[src/rtl/write_buffer_pkg.sv]
// Shared memory-subsystem definitions: memory FSM encoding, buffered entry layout, depth default.
package write_buffer_pkg;

    localparam int WB_DEPTH = 4;

    typedef enum logic [1:0] {
        IDLE  = 2'd0,
        WRITE = 2'd1,
        READ  = 2'd2
    } mem_state_t;

    typedef struct packed {
        logic [31:0] addr;
        logic [31:0] data;
    } wb_entry_t;

endpackage

[src/rtl/write_buffer_fifo.sv]
// Circular entry store for the write buffer; exposes head entry and whole array for address matching.
// Latency: a pushed entry is visible on head/entries/count the cycle after the push edge.
// Backpressure: push is ignored while full and pop is ignored while empty; the caller gates both.
module wb_fifo
    import write_buffer_pkg::*;
#(
    parameter int DEPTH = WB_DEPTH
) (
    input  logic                     clk,
    input  logic                     reset,
    input  logic                     push,
    input  wb_entry_t                push_entry,
    input  logic                     pop,
    output logic                     full,
    output logic                     empty,
    output logic [$clog2(DEPTH):0]   count,
    output wb_entry_t                head,
    output wb_entry_t                entries [DEPTH],
    output logic [$clog2(DEPTH)-1:0] head_ptr
);

    localparam int PW = $clog2(DEPTH);
    localparam int CW = PW + 1;

    logic [PW-1:0] tail_ptr;
    logic          do_push;
    logic          do_pop;

    assign full    = (count == CW'(DEPTH));
    assign empty   = (count == '0);
    assign do_push = push && !full;
    assign do_pop  = pop && !empty;
    assign head    = entries[head_ptr];

    always_ff @(posedge clk) begin
        if (reset) begin
            head_ptr <= '0;
            tail_ptr <= '0;
            count    <= '0;
        end else begin
            if (do_push) tail_ptr <= tail_ptr + PW'(1);
            if (do_pop)  head_ptr <= head_ptr + PW'(1);
            case ({do_push, do_pop})
                2'b10:   count <= count + CW'(1);
                2'b01:   count <= count - CW'(1);
                default: ;
            endcase
        end
    end

    // Payload needs no reset: count and pointers define which slots are live.
    always_ff @(posedge clk) begin
        if (do_push) entries[tail_ptr] <= push_entry;
    end

endmodule

[src/rtl/write_buffer.sv]
// Posted-write buffer between data cache and memory; optional read forwarding via WRITE_BUFFER_FORWARD_EN.
// Latency: write ack one cycle after accept; read data one cycle after memory_response (forward hit: one cycle).
// Backpressure: writes stall while full; reads wait for a full drain unless forwarding lets a miss bypass.
module write_buffer
    import write_buffer_pkg::*;
#(
    parameter int DEPTH = WB_DEPTH
) (
    input  logic        clk,
    input  logic        reset,
    input  logic        cache_read_request,
    input  logic        cache_write_request,
    input  logic [31:0] cache_addr,
    input  logic [31:0] cache_write_data,
    output logic        cache_response,
    output logic [31:0] cache_read_data,
    output logic        memory_read_request,
    output logic        memory_write_request,
    output logic [31:0] memory_addr,
    output logic [31:0] memory_write_data,
    input  logic        memory_response,
    input  logic [31:0] memory_read_data
);

    localparam int PW = $clog2(DEPTH);
    localparam int CW = PW + 1;

    mem_state_t    state, state_next;
    logic          fifo_push, fifo_pop, fifo_full, fifo_empty;
    logic [PW:0]   fifo_count;
    wb_entry_t     fifo_head;
    wb_entry_t     fifo_entries [DEPTH];
    logic [PW-1:0] fifo_head_ptr;
    logic          rd_req_ok, read_eligible, fwd_take, read_done;
    logic [31:0]   fwd_data;
    logic          mem_rd_next, mem_wr_next;
    logic [31:0]   mem_addr_next, mem_data_next;

    // While the ack pulse is out the cache is still holding the old request; ignore it.
    assign fifo_push = cache_write_request && !fifo_full && !cache_response;
    assign rd_req_ok = cache_read_request && !cache_write_request && !cache_response;

    wb_fifo #(.DEPTH(DEPTH)) u_fifo (
        .clk        (clk),
        .reset      (reset),
        .push       (fifo_push),
        .push_entry ({cache_addr, cache_write_data}),
        .pop        (fifo_pop),
        .full       (fifo_full),
        .empty      (fifo_empty),
        .count      (fifo_count),
        .head       (fifo_head),
        .entries    (fifo_entries),
        .head_ptr   (fifo_head_ptr)
    );

`ifdef WRITE_BUFFER_FORWARD_EN
    logic          fwd_hit;
    logic [PW-1:0] fwd_idx;

    // Walk oldest to youngest so the last match seen is the youngest store.
    always_comb begin
        fwd_hit  = 1'b0;
        fwd_data = '0;
        fwd_idx  = '0;
        for (int i = 0; i < DEPTH; i++) begin
            fwd_idx = fifo_head_ptr + PW'(i);
            if (CW'(i) < fifo_count && fifo_entries[fwd_idx].addr[31:2] == cache_addr[31:2]) begin
                fwd_hit  = 1'b1;
                fwd_data = fifo_entries[fwd_idx].data;
            end
        end
    end

    assign fwd_take      = rd_req_ok && fwd_hit && (state != READ);
    assign read_eligible = rd_req_ok && !fwd_hit;
`else
    logic unused_fwd;

    always_comb begin
        unused_fwd = ^fifo_head_ptr;
        for (int i = 0; i < DEPTH; i++) begin
            unused_fwd = unused_fwd ^ (^fifo_entries[i]);
        end
    end

    assign fwd_take      = 1'b0;
    assign fwd_data      = '0;
    assign read_eligible = rd_req_ok && fifo_empty;
`endif

    always_comb begin
        state_next    = state;
        mem_rd_next   = 1'b0;
        mem_wr_next   = 1'b0;
        mem_addr_next = '0;
        mem_data_next = '0;
        fifo_pop      = 1'b0;
        read_done     = 1'b0;
        case (state)
            IDLE: begin
                if (read_eligible) begin
                    state_next    = READ;
                    mem_rd_next   = 1'b1;
                    mem_addr_next = cache_addr;
                end else if (!fifo_empty) begin
                    state_next    = WRITE;
                    mem_wr_next   = 1'b1;
                    mem_addr_next = fifo_head.addr;
                    mem_data_next = fifo_head.data;
                end
            end
            WRITE: begin
                if (memory_response) begin
                    state_next = IDLE;
                    fifo_pop   = 1'b1;
                end else begin
                    mem_wr_next   = 1'b1;
                    mem_addr_next = fifo_head.addr;
                    mem_data_next = fifo_head.data;
                end
            end
            READ: begin
                if (memory_response) begin
                    state_next = IDLE;
                    read_done  = 1'b1;
                end else begin
                    mem_rd_next   = 1'b1;
                    mem_addr_next = cache_addr;
                end
            end
            default: state_next = IDLE;
        endcase
    end

    always_ff @(posedge clk) begin
        if (reset) begin
            state                <= IDLE;
            memory_read_request  <= 1'b0;
            memory_write_request <= 1'b0;
            memory_addr          <= '0;
            memory_write_data    <= '0;
            cache_response       <= 1'b0;
            cache_read_data      <= '0;
        end else begin
            state                <= state_next;
            memory_read_request  <= mem_rd_next;
            memory_write_request <= mem_wr_next;
            memory_addr          <= mem_addr_next;
            memory_write_data    <= mem_data_next;
            cache_response       <= fifo_push || read_done || fwd_take;
            if (read_done)
                cache_read_data <= memory_read_data;
            else if (fwd_take)
                cache_read_data <= fwd_data;
        end
    end

endmodule

[config.mk]
export PLATFORM = ihp-sg13g2
export DESIGN_NAME = write_buffer
export DESIGN_NICKNAME = d
export VERILOG_FILES = /design/src/rtl/write_buffer_pkg.sv /design/src/rtl/write_buffer_fifo.sv /design/src/rtl/write_buffer.sv
export SDC_FILE = /design/constraint.sdc
export NUM_CORES = 1
export LEC_CHECK = 0
export BUFFER_PORTS_ARGS = -buffer_cell sg13g2_buf_4
export CAP_MARGIN = 20
export CELL_PAD_IN_SITES_DETAIL_PLACEMENT = 0
export CELL_PAD_IN_SITES_GLOBAL_PLACEMENT = 1
export CORE_AREA = 24 24 283 286
export CTS_CLUSTER_SIZE = 8
export DETAILED_ROUTE_END_ITERATION = 16
export DIE_AREA = 0 0 307 310
export GPL_TIMING_DRIVEN = 0
export PLACE_DENSITY = 0.79
export SLEW_MARGIN = 20
export SYNTH_ARGS = -nofsm -noshare
export SYNTH_HDL_FRONTEND = slang
export SYNTH_HIERARCHICAL = 1
export SYNTH_SLANG_ARGS = --single-unit
[constraint.sdc]
create_clock -name clk -period 1.3 [get_ports clk]
set_input_delay 0.065 -clock clk [delete_from_list [all_inputs] [get_ports clk]]
set_output_delay 0.065 -clock clk [all_outputs]
set_load 0.1 [all_outputs]
==> results.sh, run 1 <==
export IMPL_drt_initial_drc_count=396
export IMPL_fin_nets=2083
export IMPL_internal_power_mw=27.8
export IMPL_rsz0062_at_grt="true"
export IMPL_coreArea_mm2=0.0665
export IMPL_syn2layout_area_growth_pct=43.1
export IMPL_seq_power_share_pct=58.9
export IMPL_metal4_length_um=520
export IMPL_worstSetupPathType="reg2reg"
export IMPL_drt_first_pass_iters=4
export IMPL_pwr_share_clk_pct=26.8
export IMPL_clk_pin_slew_ps=30
export IMPL_worst_pin_slew_ps=366
export IMPL_antenna_found_initial=0
export IMPL_grt_pass1_vias=12100
export IMPL_ys_flop_type="dfrbpq_1"
export IMPL_routabilityCongestion=0.569
export IMPL_cts_tree="built"
export IMPL_overflow=0
export IMPL_vias=10800
export IMPL_p_leak_nw=1930
export IMPL_rrSetupSlack_ps=-90
export IMPL_end_kind="register"
export IMPL_io_buffers=196
export IMPL_maxSlewViolCount=0
export IMPL_drive_above_1_share_pct=22.2
export IMPL_yosysWarnings=4
export IMPL_dieArea_mm2=0.0952
export IMPL_p_switching_mw=6.06
export IMPL_timing_max_cap_violations=0
export IMPL_cts_root_buf="buf_8"
export IMPL_dp_final_hpwl_mm=44.0
export IMPL_finalNonFillerCells=1983
export IMPL_rows=68
export IMPL_dpl_cell_count=1768
export IMPL_start_kind="register"
export IMPL_io_pins=200
export IMPL_hold_violations=0
export IMPL_final_cell_mix="tiehi, dfrbpq_1, mux2_1, buf_4, buf_16"
export IMPL_clockBufferDepth=3
export IMPL_worst_hold_path_type="in2reg"
export IMPL_clock_sinks=364
export IMPL_grt_use_total_pct=8.31
export IMPL_drv_fanout=0
export IMPL_die_y_um=310
export IMPL_outcome="finished, violations left"
export IMPL_setup_slack_ps=-94.8
export IMPL_violations="negative setup slack"
export IMPL_wl_mm=60.8
export IMPL_routed_wl_metal3_mm=27.8
export IMPL_setup_viol=227
export IMPL_wl_metal2_mm=32.5
export IMPL_ant_nets=0
export IMPL_grt_max_degree=9
export IMPL_cts_htree_levels=3
export IMPL_diodes=0
export IMPL_cts_made_buffers=55
export IMPL_ir_drop_mv=14.7
export IMPL_taps=0
export IMPL_ys_ff_latch=364
export IMPL_mostFrequentLayoutCell="tiehi"
export IMPL_die_width_um=307
export IMPL_fmax_mhz=717
export IMPL_initial_core_util_pct=44.7
export IMPL_slew_headroom_pct=85.4
export IMPL_finClkSkew_ps=7.01
export IMPL_avgSynthCellArea_um2=26.4
export IMPL_crit_required_ps=1510
export IMPL_vias_per_cell=5.42
export IMPL_crit_fanout=8
export IMPL_clk_latency_ps=330
export IMPL_fillerInstances=2953
export IMPL_comb_power_share_pct=14.3
export IMPL_grt_pass1_wl_mm=91.5
export IMPL_synth_seq_area_share_pct=60.0
export IMPL_syn_area_mm2=0.0297
export IMPL_finalCritPeriodShare_pct=107
export IMPL_finalCriticalPeriod_ps=1390
export IMPL_route_detailed_drc=0
export IMPL_synth_cell_types=36
export IMPL_p_sw_share_pct=17.9
export IMPL_wl_per_cell_um=30.7
export IMPL_hold_worst_slack_ps=40.0
export IMPL_power_density_mw_per_mm2=797
export IMPL_worstPathArrival_ps=1600
export IMPL_synthCells=1126
cell usage after synthesis, types with 3 or more instances:
cell / n / area share (%)
buf_16: 13 / 2.0
nor2_1: 9 / 0.22
nor2b_1: 5 / 0.15
nand4_1: 32 / 1.2
buf_4: 5 / 0.24
nand2_1: 40 / 0.98
mux4_1: 64 / 8.2
buf_8: 20 / 1.6
nand3b_1: 3 / 0.13
nand3_1: 98 / 3.0
or3_1: 32 / 1.4
and2_1: 33 / 1.0
mux2_1: 250 / 15
a21oi_1: 36 / 1.1
buf_1: 42 / 1.0
buf_2: 12 / 0.37
mux2_2: 8 / 0.54
dfrbpq_1: 364 / 60
inv_1: 35 / 0.64
flip-flops by register name, summed over array words and instances, names as in the netlist, 2 cells and up:
signal and count:
u_fifo/tail_ptr 2, cache_read_data 32, u_fifo/head_ptr 2, state 2, u_fifo/count 3, memory_write_data 32, u_fifo/entries 256, memory_addr 32
final timing paths:
check	start	endpoint	cells past startpoint
hold reg to reg	cache_read_data[11]	cache_read_data[11]	2
setup reg to reg	u_fifo/count[2]	u_fifo/entries[236]	14
hold / removal	reset	cache_read_data[0]	3
setup / recovery	u_fifo/count[2]	u_fifo/entries[236]	14
layer usage:
metal | up-vias | GRT usage (%) | share of wire, %
Metal2 | 4850 | 19.8 | 53
Metal1 | 5796 | - | -
Metal3 | 108 | 13.9 | 46
Metal4 | 2 | 0.0221 | 0.85
Metal5 | - | 0 | 0.082
cell type report:
class                           instances  area [um2]  area share, %
Inverter                               35         196          0.461
Multi-Input combinational cell        633       10200           23.9
Clock buffer                           57        2390           5.62
Timing Repair Buffer                  447        7680           18.1
Buffer                                 82        1590           3.73
Clock inverter                          1        10.9         0.0256
Tie cell                              364        2640           6.21
Sequential cell                       364       17800           41.9
worst max-delay path: stages, from the launching register on:
cell and delay (ps):
dfrbpq_1 180, buf_8 80, nand2b_2 40, nor2_2 30, nor2_2 50, nand2_2 70, inv_4 40, o21ai_1 70
buf_4 100, nor3_2 110, buf_8 120, buf_16 90, buf_16 80, buf_16 70, mux2_1 160
metrics by stage:
stage / TNS [ps] / area, um2 / power (mW) / worst slack, ps / util, %
4_1_cts: -30500 / 42200 / 33.9 / -173 / 63.4
2_1_floorplan: -3470 / 32500 / 22.9 / -23.3 / -
6_report: -11990 / 42500 / 33.9 / -94.8 / 64.0
3_5_place_dp: -279500 / 36000 / 24.2 / -1250 / 54.1
5_1_grt: -31730 / 42500 / 35.0 / -179 / 64.0
3_3_place_gp: -39340 / 35400 / 24.0 / -264 / 53.2
power groups by stage:
| stage | combinational [mW] | clock, mW | sequential, mW |
|---|---|---|---|
| after floorplan | 2.64 | 0 | 20.3 |
| after global placement | 4.00 | 0 | 20.0 |
| after detailed placement | 4.15 | 0 | 20.1 |
| after CTS | 4.77 | 9.17 | 20.0 |
| after global routing | 5.21 | 9.58 | 20.2 |
| final | 4.86 | 9.07 | 20.0 |
logic make-up (layout without fill, tap and decap cells):
logic type             Yosys count  after routing  share of synthesized area, %
buffers and inverters          127            622                          5.85
XOR/XNOR                         4              4                         0.195
multiplexers                   322            322                          24.0
flip-flops                     364            364                          60.0
other                            2            364                        0.0488
AO/OA/AOI/OAI                   40             40                          1.26
AND/OR/NAND/NOR                267            267                          8.66
timing repair:
| action | 4_1_cts | 5_1_grt |
|---|---|---|
| pin swaps | 15 | 14 |
| endpoints found under the hold margin | 322 | 4 |
| hold buffers | 99 | 1 |
| resized for setup | 210 | 53 |
| setup buffers | 65 | 16 |
| endpoints found under the setup margin | 342 | 326 |
Power figures use the tool's default switching activity.
==> run 2: changes to the inputs <==
CORE_AREA = 24 24 260 263   (was 24 24 283 286)
DIE_AREA = 0 0 284 287   (was 0 0 307 310)
PLACE_DENSITY = 0.89   (was 0.79)
clock period = 1.8 ns   (was 1.3 ns; I/O delays follow)
==> results.sh, run 2 (synthesis results as in run 1) <==
export IMPL_outcome="finished clean"
export IMPL_dp_final_hpwl_mm=43.1
export IMPL_cts_tree="built"
export IMPL_clk_pin_slew_ps=30
export IMPL_grt_use_total_pct=9.44
export IMPL_finalCriticalPeriod_ps=1700
export IMPL_mostFrequentLayoutCell="tiehi"
export IMPL_internal_power_mw=19.9
export IMPL_route_detailed_drc=0
export IMPL_clock_sinks=364
export IMPL_final_cell_mix="tiehi, dfrbpq_1, mux2_1, buf_4, dlygate4sd3_1"
export IMPL_grt_pass1_vias=11800
export IMPL_antenna_found_initial=0
export IMPL_ir_drop_mv=10.0
export IMPL_maxSlewViolCount=0
export IMPL_worstPathArrival_ps=1890
export IMPL_fin_setup_tns_ps=0
export IMPL_fin_nets=2033
export IMPL_die_width_um=284
export IMPL_p_leak_nw=1310
export IMPL_dieArea_mm2=0.0815
export IMPL_worst_hold_path_type="in2reg"
export IMPL_clockBufferDepth=3
export IMPL_setup_viol=0
export IMPL_syn2layout_area_growth_pct=35.7
export IMPL_pwr_share_clk_pct=27.1
export IMPL_regMostFlops="u_fifo/entries"
export IMPL_drt_initial_drc_count=480
export IMPL_drv_fanout=0
export IMPL_io_pins=200
export IMPL_ant_nets=0
export IMPL_die_y_um=287
export IMPL_fmax_mhz=589
export IMPL_diodes=0
export IMPL_timing_max_cap_violations=0
export IMPL_grt_max_degree=9
export IMPL_p_switching_mw=4.35
export IMPL_taps=0
export IMPL_finClkSkew_ps=20.4
export IMPL_grt_pass1_wl_mm=89.5
export IMPL_vias_per_cell=5.60
export IMPL_io_buffers=196
export IMPL_end_kind="register"
export IMPL_p_sw_share_pct=18.0
export IMPL_fillerInstances=2134
export IMPL_power_density_mw_per_mm2=600
export IMPL_cts_root_buf="buf_8"
export IMPL_hold_violations=0
export IMPL_crit_fanout=8
export IMPL_coreArea_mm2=0.0552
export IMPL_overflow=0
export IMPL_drive_above_1_share_pct=18.7
export IMPL_crit_required_ps=1990
export IMPL_initial_core_util_pct=53.8
export IMPL_power_mw=24.2
export IMPL_wl_per_cell_um=30.5
export IMPL_rows=62
export IMPL_start_kind="register"
export IMPL_rsz0062_at_grt="false"
export IMPL_seq_power_share_pct=59.6
export IMPL_finalNonFillerCells=1933
export IMPL_dpl_cell_count=1768
export IMPL_cts_htree_levels=3
export IMPL_drt_first_pass_iters=4
export IMPL_vias=10800
export IMPL_routabilityCongestion=0.577
export IMPL_finalCritPeriodShare_pct=94.4
export IMPL_slew_headroom_pct=77.2
export IMPL_cts_made_buffers=55
export IMPL_wl_mm=59.0
export IMPL_worst_pin_slew_ps=572
export IMPL_comb_power_share_pct=13.3
export IMPL_clk_latency_ps=330
export IMPL_worstSetupPathType="reg2reg"
export IMPL_largest_register_ff_count=256
[run 2: path summary, 6_finish.rpt]
kind / slack [ps] / from / cells after the start / to
worst max register to register: 100 / u_fifo/count[1] / 8 / memory_write_data[22]
worst max-delay path: 100 / u_fifo/count[1] / 8 / memory_write_data[22]
worst min-delay path: 60 / cache_read_request / 3 / memory_addr[23]
worst min register to register: 300 / cache_read_data[26] / 2 / cache_read_data[26]
[run 2: critical path, cell delays in order, from the launching register on]
cell	delay [ps]
dfrbpq_1	190
buf_8	80
buf_1	170
nor3_2	90
mux2_1	250
nor2_2	250
buf_2	160
buf_1	210
and2_1	170
[run 2: layout make-up]
class	instances	area, um2	share of cell area (%)
Clock buffer	57	2390	5.92
Inverter	35	192	0.477
Timing Repair Buffer	388	5590	13.8
Tie cell	364	2640	6.55
Clock inverter	1	10.9	0.0270
Buffer	91	1540	3.81
Sequential cell	364	17800	44.2
Multi-Input combinational cell	633	10200	25.2
[run 2: repair_timing]
action / 4_1_cts / 5_1_grt
pin swaps: 2 / 1
resized for setup: 73 / 14
setup endpoints to repair: 279 / 222
hold buffers: 101 / 0
setup buffers: 4 / 3
endpoints found under the hold margin: 317 / 0
[run 2: power by group through the flow]
stage	clock network [mW]	logic [mW]	registers, mW
6_report	6.55	3.22	14.4
5_1_grt	6.86	3.45	14.6
4_1_cts	6.57	3.20	14.4
3_5_place_dp	0	2.97	14.5
3_3_place_gp	0	2.85	14.4
2_1_floorplan	0	1.88	14.7
[run 2: per-stage QoR]
step	hold slack (ps)	util, %	instance area (um2)	setup WS, ps
6_report	64.4	73.0	40300	102
5_1_grt	64.8	73.0	40300	5.26
4_1_cts	40.6	72.8	40200	1.55
3_5_place_dp	269	64.8	35800	-810
3_3_place_gp	226	63.7	35200	230
2_1_floorplan	194	-	32400	331
[run 2: metal layers]
| layer | wire [um] | GRT usage [%] | up-vias |
|---|---|---|---|
| Metal3 | 26600 | 15.3 | 141 |
| Metal1 | - | - | 5695 |
| Metal4 | 859 | 0.170 | 4 |
| Metal2 | 31500 | 23.1 | 4978 |
| Metal5 | 23 | 0 | - |
==> run 3: changes to the inputs <==
ABC_AREA = 1   (was default)
CORE_AREA = 24 24 266 269   (was 24 24 260 263)
CTS_CLUSTER_SIZE = default   (was 8)
DIE_AREA = 0 0 290 293   (was 0 0 284 287)
PLACE_DENSITY = 0.9   (was 0.89)
==> results.sh, run 3 <==
export IMPL_outcome="finished clean"
export IMPL_p_leak_nw=1470
export IMPL_clk_latency_ps=330
export IMPL_synth_top_area_cell="dfrbpq_1"
export IMPL_critPathBufInv=5
export IMPL_ys_ff_latch=364
export IMPL_hp_start="cache_write_data[11]"
export IMPL_finalCritPeriodShare_pct=94.1
export IMPL_synth_most_common_cell="nand2_1"
export IMPL_drt_first_pass_iters=5
export IMPL_syn_area_mm2=0.0296
export IMPL_route_detailed_drc=0
export IMPL_synth_cell_types=23
export IMPL_path_cells="buf_1 -> buf_2 -> buf_1 -> buf_1 -> buf_1 -> a21oi_1 -> a22oi_1 -> nand2_1 -> a21oi_2"
export IMPL_grt_max_degree=9
export IMPL_worstSetupPathType="reg2reg"
export IMPL_post_synth_mux_area_share_pct=0
export IMPL_fillerInstances=2750
export IMPL_fin_setup_tns_ps=0
export IMPL_taps=0
export IMPL_regMostFlops="u_fifo/entries"
export IMPL_die_width_um=290
export IMPL_fmax_mhz=591
export IMPL_cts_tree="built"
export IMPL_cts_made_buffers=55
export IMPL_routabilityCongestion=0.551
export IMPL_synth_top_area_share_pct=60.3
export IMPL_finalCriticalPeriod_ps=1690
export IMPL_overflow=0
export IMPL_hold_violations=0
export IMPL_setup_viol=0
export IMPL_die_y_um=293
export IMPL_hold_worst_slack_ps=35.1
export IMPL_clock_sinks=364
export IMPL_finalNonFillerCells=2516
export IMPL_ant_nets=0
export IMPL_synth_xor_area_share_pct=0.0982
export IMPL_synthCells=1686
export IMPL_slew_headroom_pct=87.4
export IMPL_antenna_found_initial=0
export IMPL_worst_pin_slew_ps=315
export IMPL_cts_htree_levels=3
export IMPL_yosysWarnings=4
export IMPL_avgSynthCellArea_um2=17.5
export IMPL_wl_per_cell_um=27.4
export IMPL_cpMaxStageDelayCell="buf_1"
export IMPL_synth_common_cells="nand2_1, dfrbpq_1, o21ai_1"
export IMPL_syn2layout_area_growth_pct=34.9
export IMPL_dieArea_mm2=0.0850
export IMPL_critical_path_top_delay_family="buffers and inverters"
export IMPL_vias=13900
export IMPL_final_cell_mix="nand2_1, dfrbpq_1, tiehi, o21ai_1, buf_4"
export IMPL_crit_required_ps=2000
export IMPL_diodes=0
export IMPL_dpl_cell_count=2368
export IMPL_setup_slack_ps=107
export IMPL_synthTopCellsByArea="dfrbpq_1, nand2_1, o21ai_1"
export IMPL_mostFrequentLayoutCell="nand2_1"
export IMPL_power_density_mw_per_mm2=720
export IMPL_rrSetupSlack_ps=110
export IMPL_drv_fanout=0
export IMPL_drive_above_1_share_pct=17.6
export IMPL_rows=64
export IMPL_initial_core_util_pct=50.5
export IMPL_start_kind="register"
export IMPL_io_pins=200
export IMPL_holdPathStages=3
export IMPL_clk_pin_slew_ps=30
export IMPL_crit_fanout=8
export IMPL_clockBufferDepth=3
export IMPL_synth_seq_area_share_pct=60.3
export IMPL_worst_r2r_endpoint="memory_addr[0]"
export IMPL_coreArea_mm2=0.0585
export IMPL_min_to="u_fifo/entries[11]"
export IMPL_worstPathArrival_ps=1890
export IMPL_max_stage_delay_ps=260
export IMPL_synth_comb_area_leader="compound AO/OA/AOI/OAI gates"
export IMPL_ys_flop_type="dfrbpq_1"
export IMPL_worst_hold_path_type="in2reg"
export IMPL_dp_slack_ps=-217
export IMPL_largest_register_ff_count=256
export IMPL_path_common_cell="buf_1"
export IMPL_grt_pass1_vias=14800
export IMPL_synth_compound_area_share_pct=17.9
export IMPL_wl_mm=69.0
export IMPL_r2r_cells=9
export IMPL_ir_drop_mv=40.5
export IMPL_vias_per_cell=5.51
export IMPL_r2r_start="u_fifo/head_ptr[0]"
export IMPL_synthSimpleGateAreaFrac_pct=13.7
export IMPL_grt_use_total_pct=10.6
export IMPL_fin_nets=2616
export IMPL_drt_initial_drc_count=634
export IMPL_cts_root_buf="buf_8"
export IMPL_io_buffers=199
export IMPL_rsz0062_at_grt="false"
export IMPL_dp_final_hpwl_mm=52.4
export IMPL_end_kind="register"
export IMPL_timing_max_cap_violations=0
export IMPL_maxSlewViolCount=0
export IMPL_final_util_pct=68.1
export IMPL_grt_pass1_wl_mm=105
export IMPL_finClkSkew_ps=14.0
-- run 3: how the worst max path moves through the flow --
stage / start / endpoint / depth (start not counted)
final: u_fifo/head_ptr[0] / memory_addr[0] / 9
after global routing: u_fifo/head_ptr[0] / memory_addr[1] / 9
after CTS: u_fifo/count[0] / u_fifo/entries[81] / 13
after detailed placement: u_fifo/count[0] / u_fifo/entries[81] / 13
after global placement: u_fifo/count[0] / u_fifo/entries[211] / 11
after floorplan: cache_response / u_fifo/entries[100] / 8
-- run 3: stage by stage --
stage / area [um2] / total power [mW]
2_1_floorplan: 32200 / 20.0
3_3_place_gp: 35100 / 21.7
3_5_place_dp: 36000 / 22.1
4_1_cts: 39800 / 28.7
5_1_grt: 39900 / 29.8
6_report: 39900 / 28.7
-- run 3: worst reg2reg max path: cells and delay by family, from the launching register on --
family	cells	stage delay (ps)
AOI/OAI and AO/OA	3	420
buffers and inverters	5	860
DFF	1	170
and+or+nand+nor	1	120
-- run 3: cell type report --
type / instances / area [um2] / share of cell area, %
Sequential cell: 364 / 17800 / 44.7
Multi-Input combinational cell: 1080 / 9390 / 23.5
Timing Repair Buffer: 410 / 5290 / 13.3
Tie cell: 364 / 2640 / 6.62
Clock buffer: 57 / 2390 / 5.99
Buffer: 124 / 1690 / 4.25
Inverter: 116 / 635 / 1.59
Clock inverter: 1 / 10.9 / 0.0273
-- run 3: cell families after synthesis --
group,count (synthesis)
flip-flops,364
AO/OA/AOI/OAI,553
buffers and inverters,240
other,2
AND/OR/NAND/NOR,525
XOR/XNOR,2
-- run 3: report_power, final --
group	total, mW	internal, mW	switching, mW
registers	15.7	14.8	0.874
clock network	6.55	4.23	2.32
logic	6.48	2.31	4.17
-- run 3: timing repair --
item,CTS,global route
setup buffers,0,0
setup endpoints to repair,197,205
gates resized for setup,5,19
hold buffers,85,5
endpoints found under the hold margin,178,8
-- run 3: metal layers --
metal   part of all wire, %  wire length, um  vias up  global-route usage (%)
Metal5                0.097               67        -                       0
Metal4                  3.7             2540        4                   0.489
Metal1                    -                -     7170                       -
Metal3                   44            30300      334                    17.0
Metal2                   52            36100     6345                    26.0
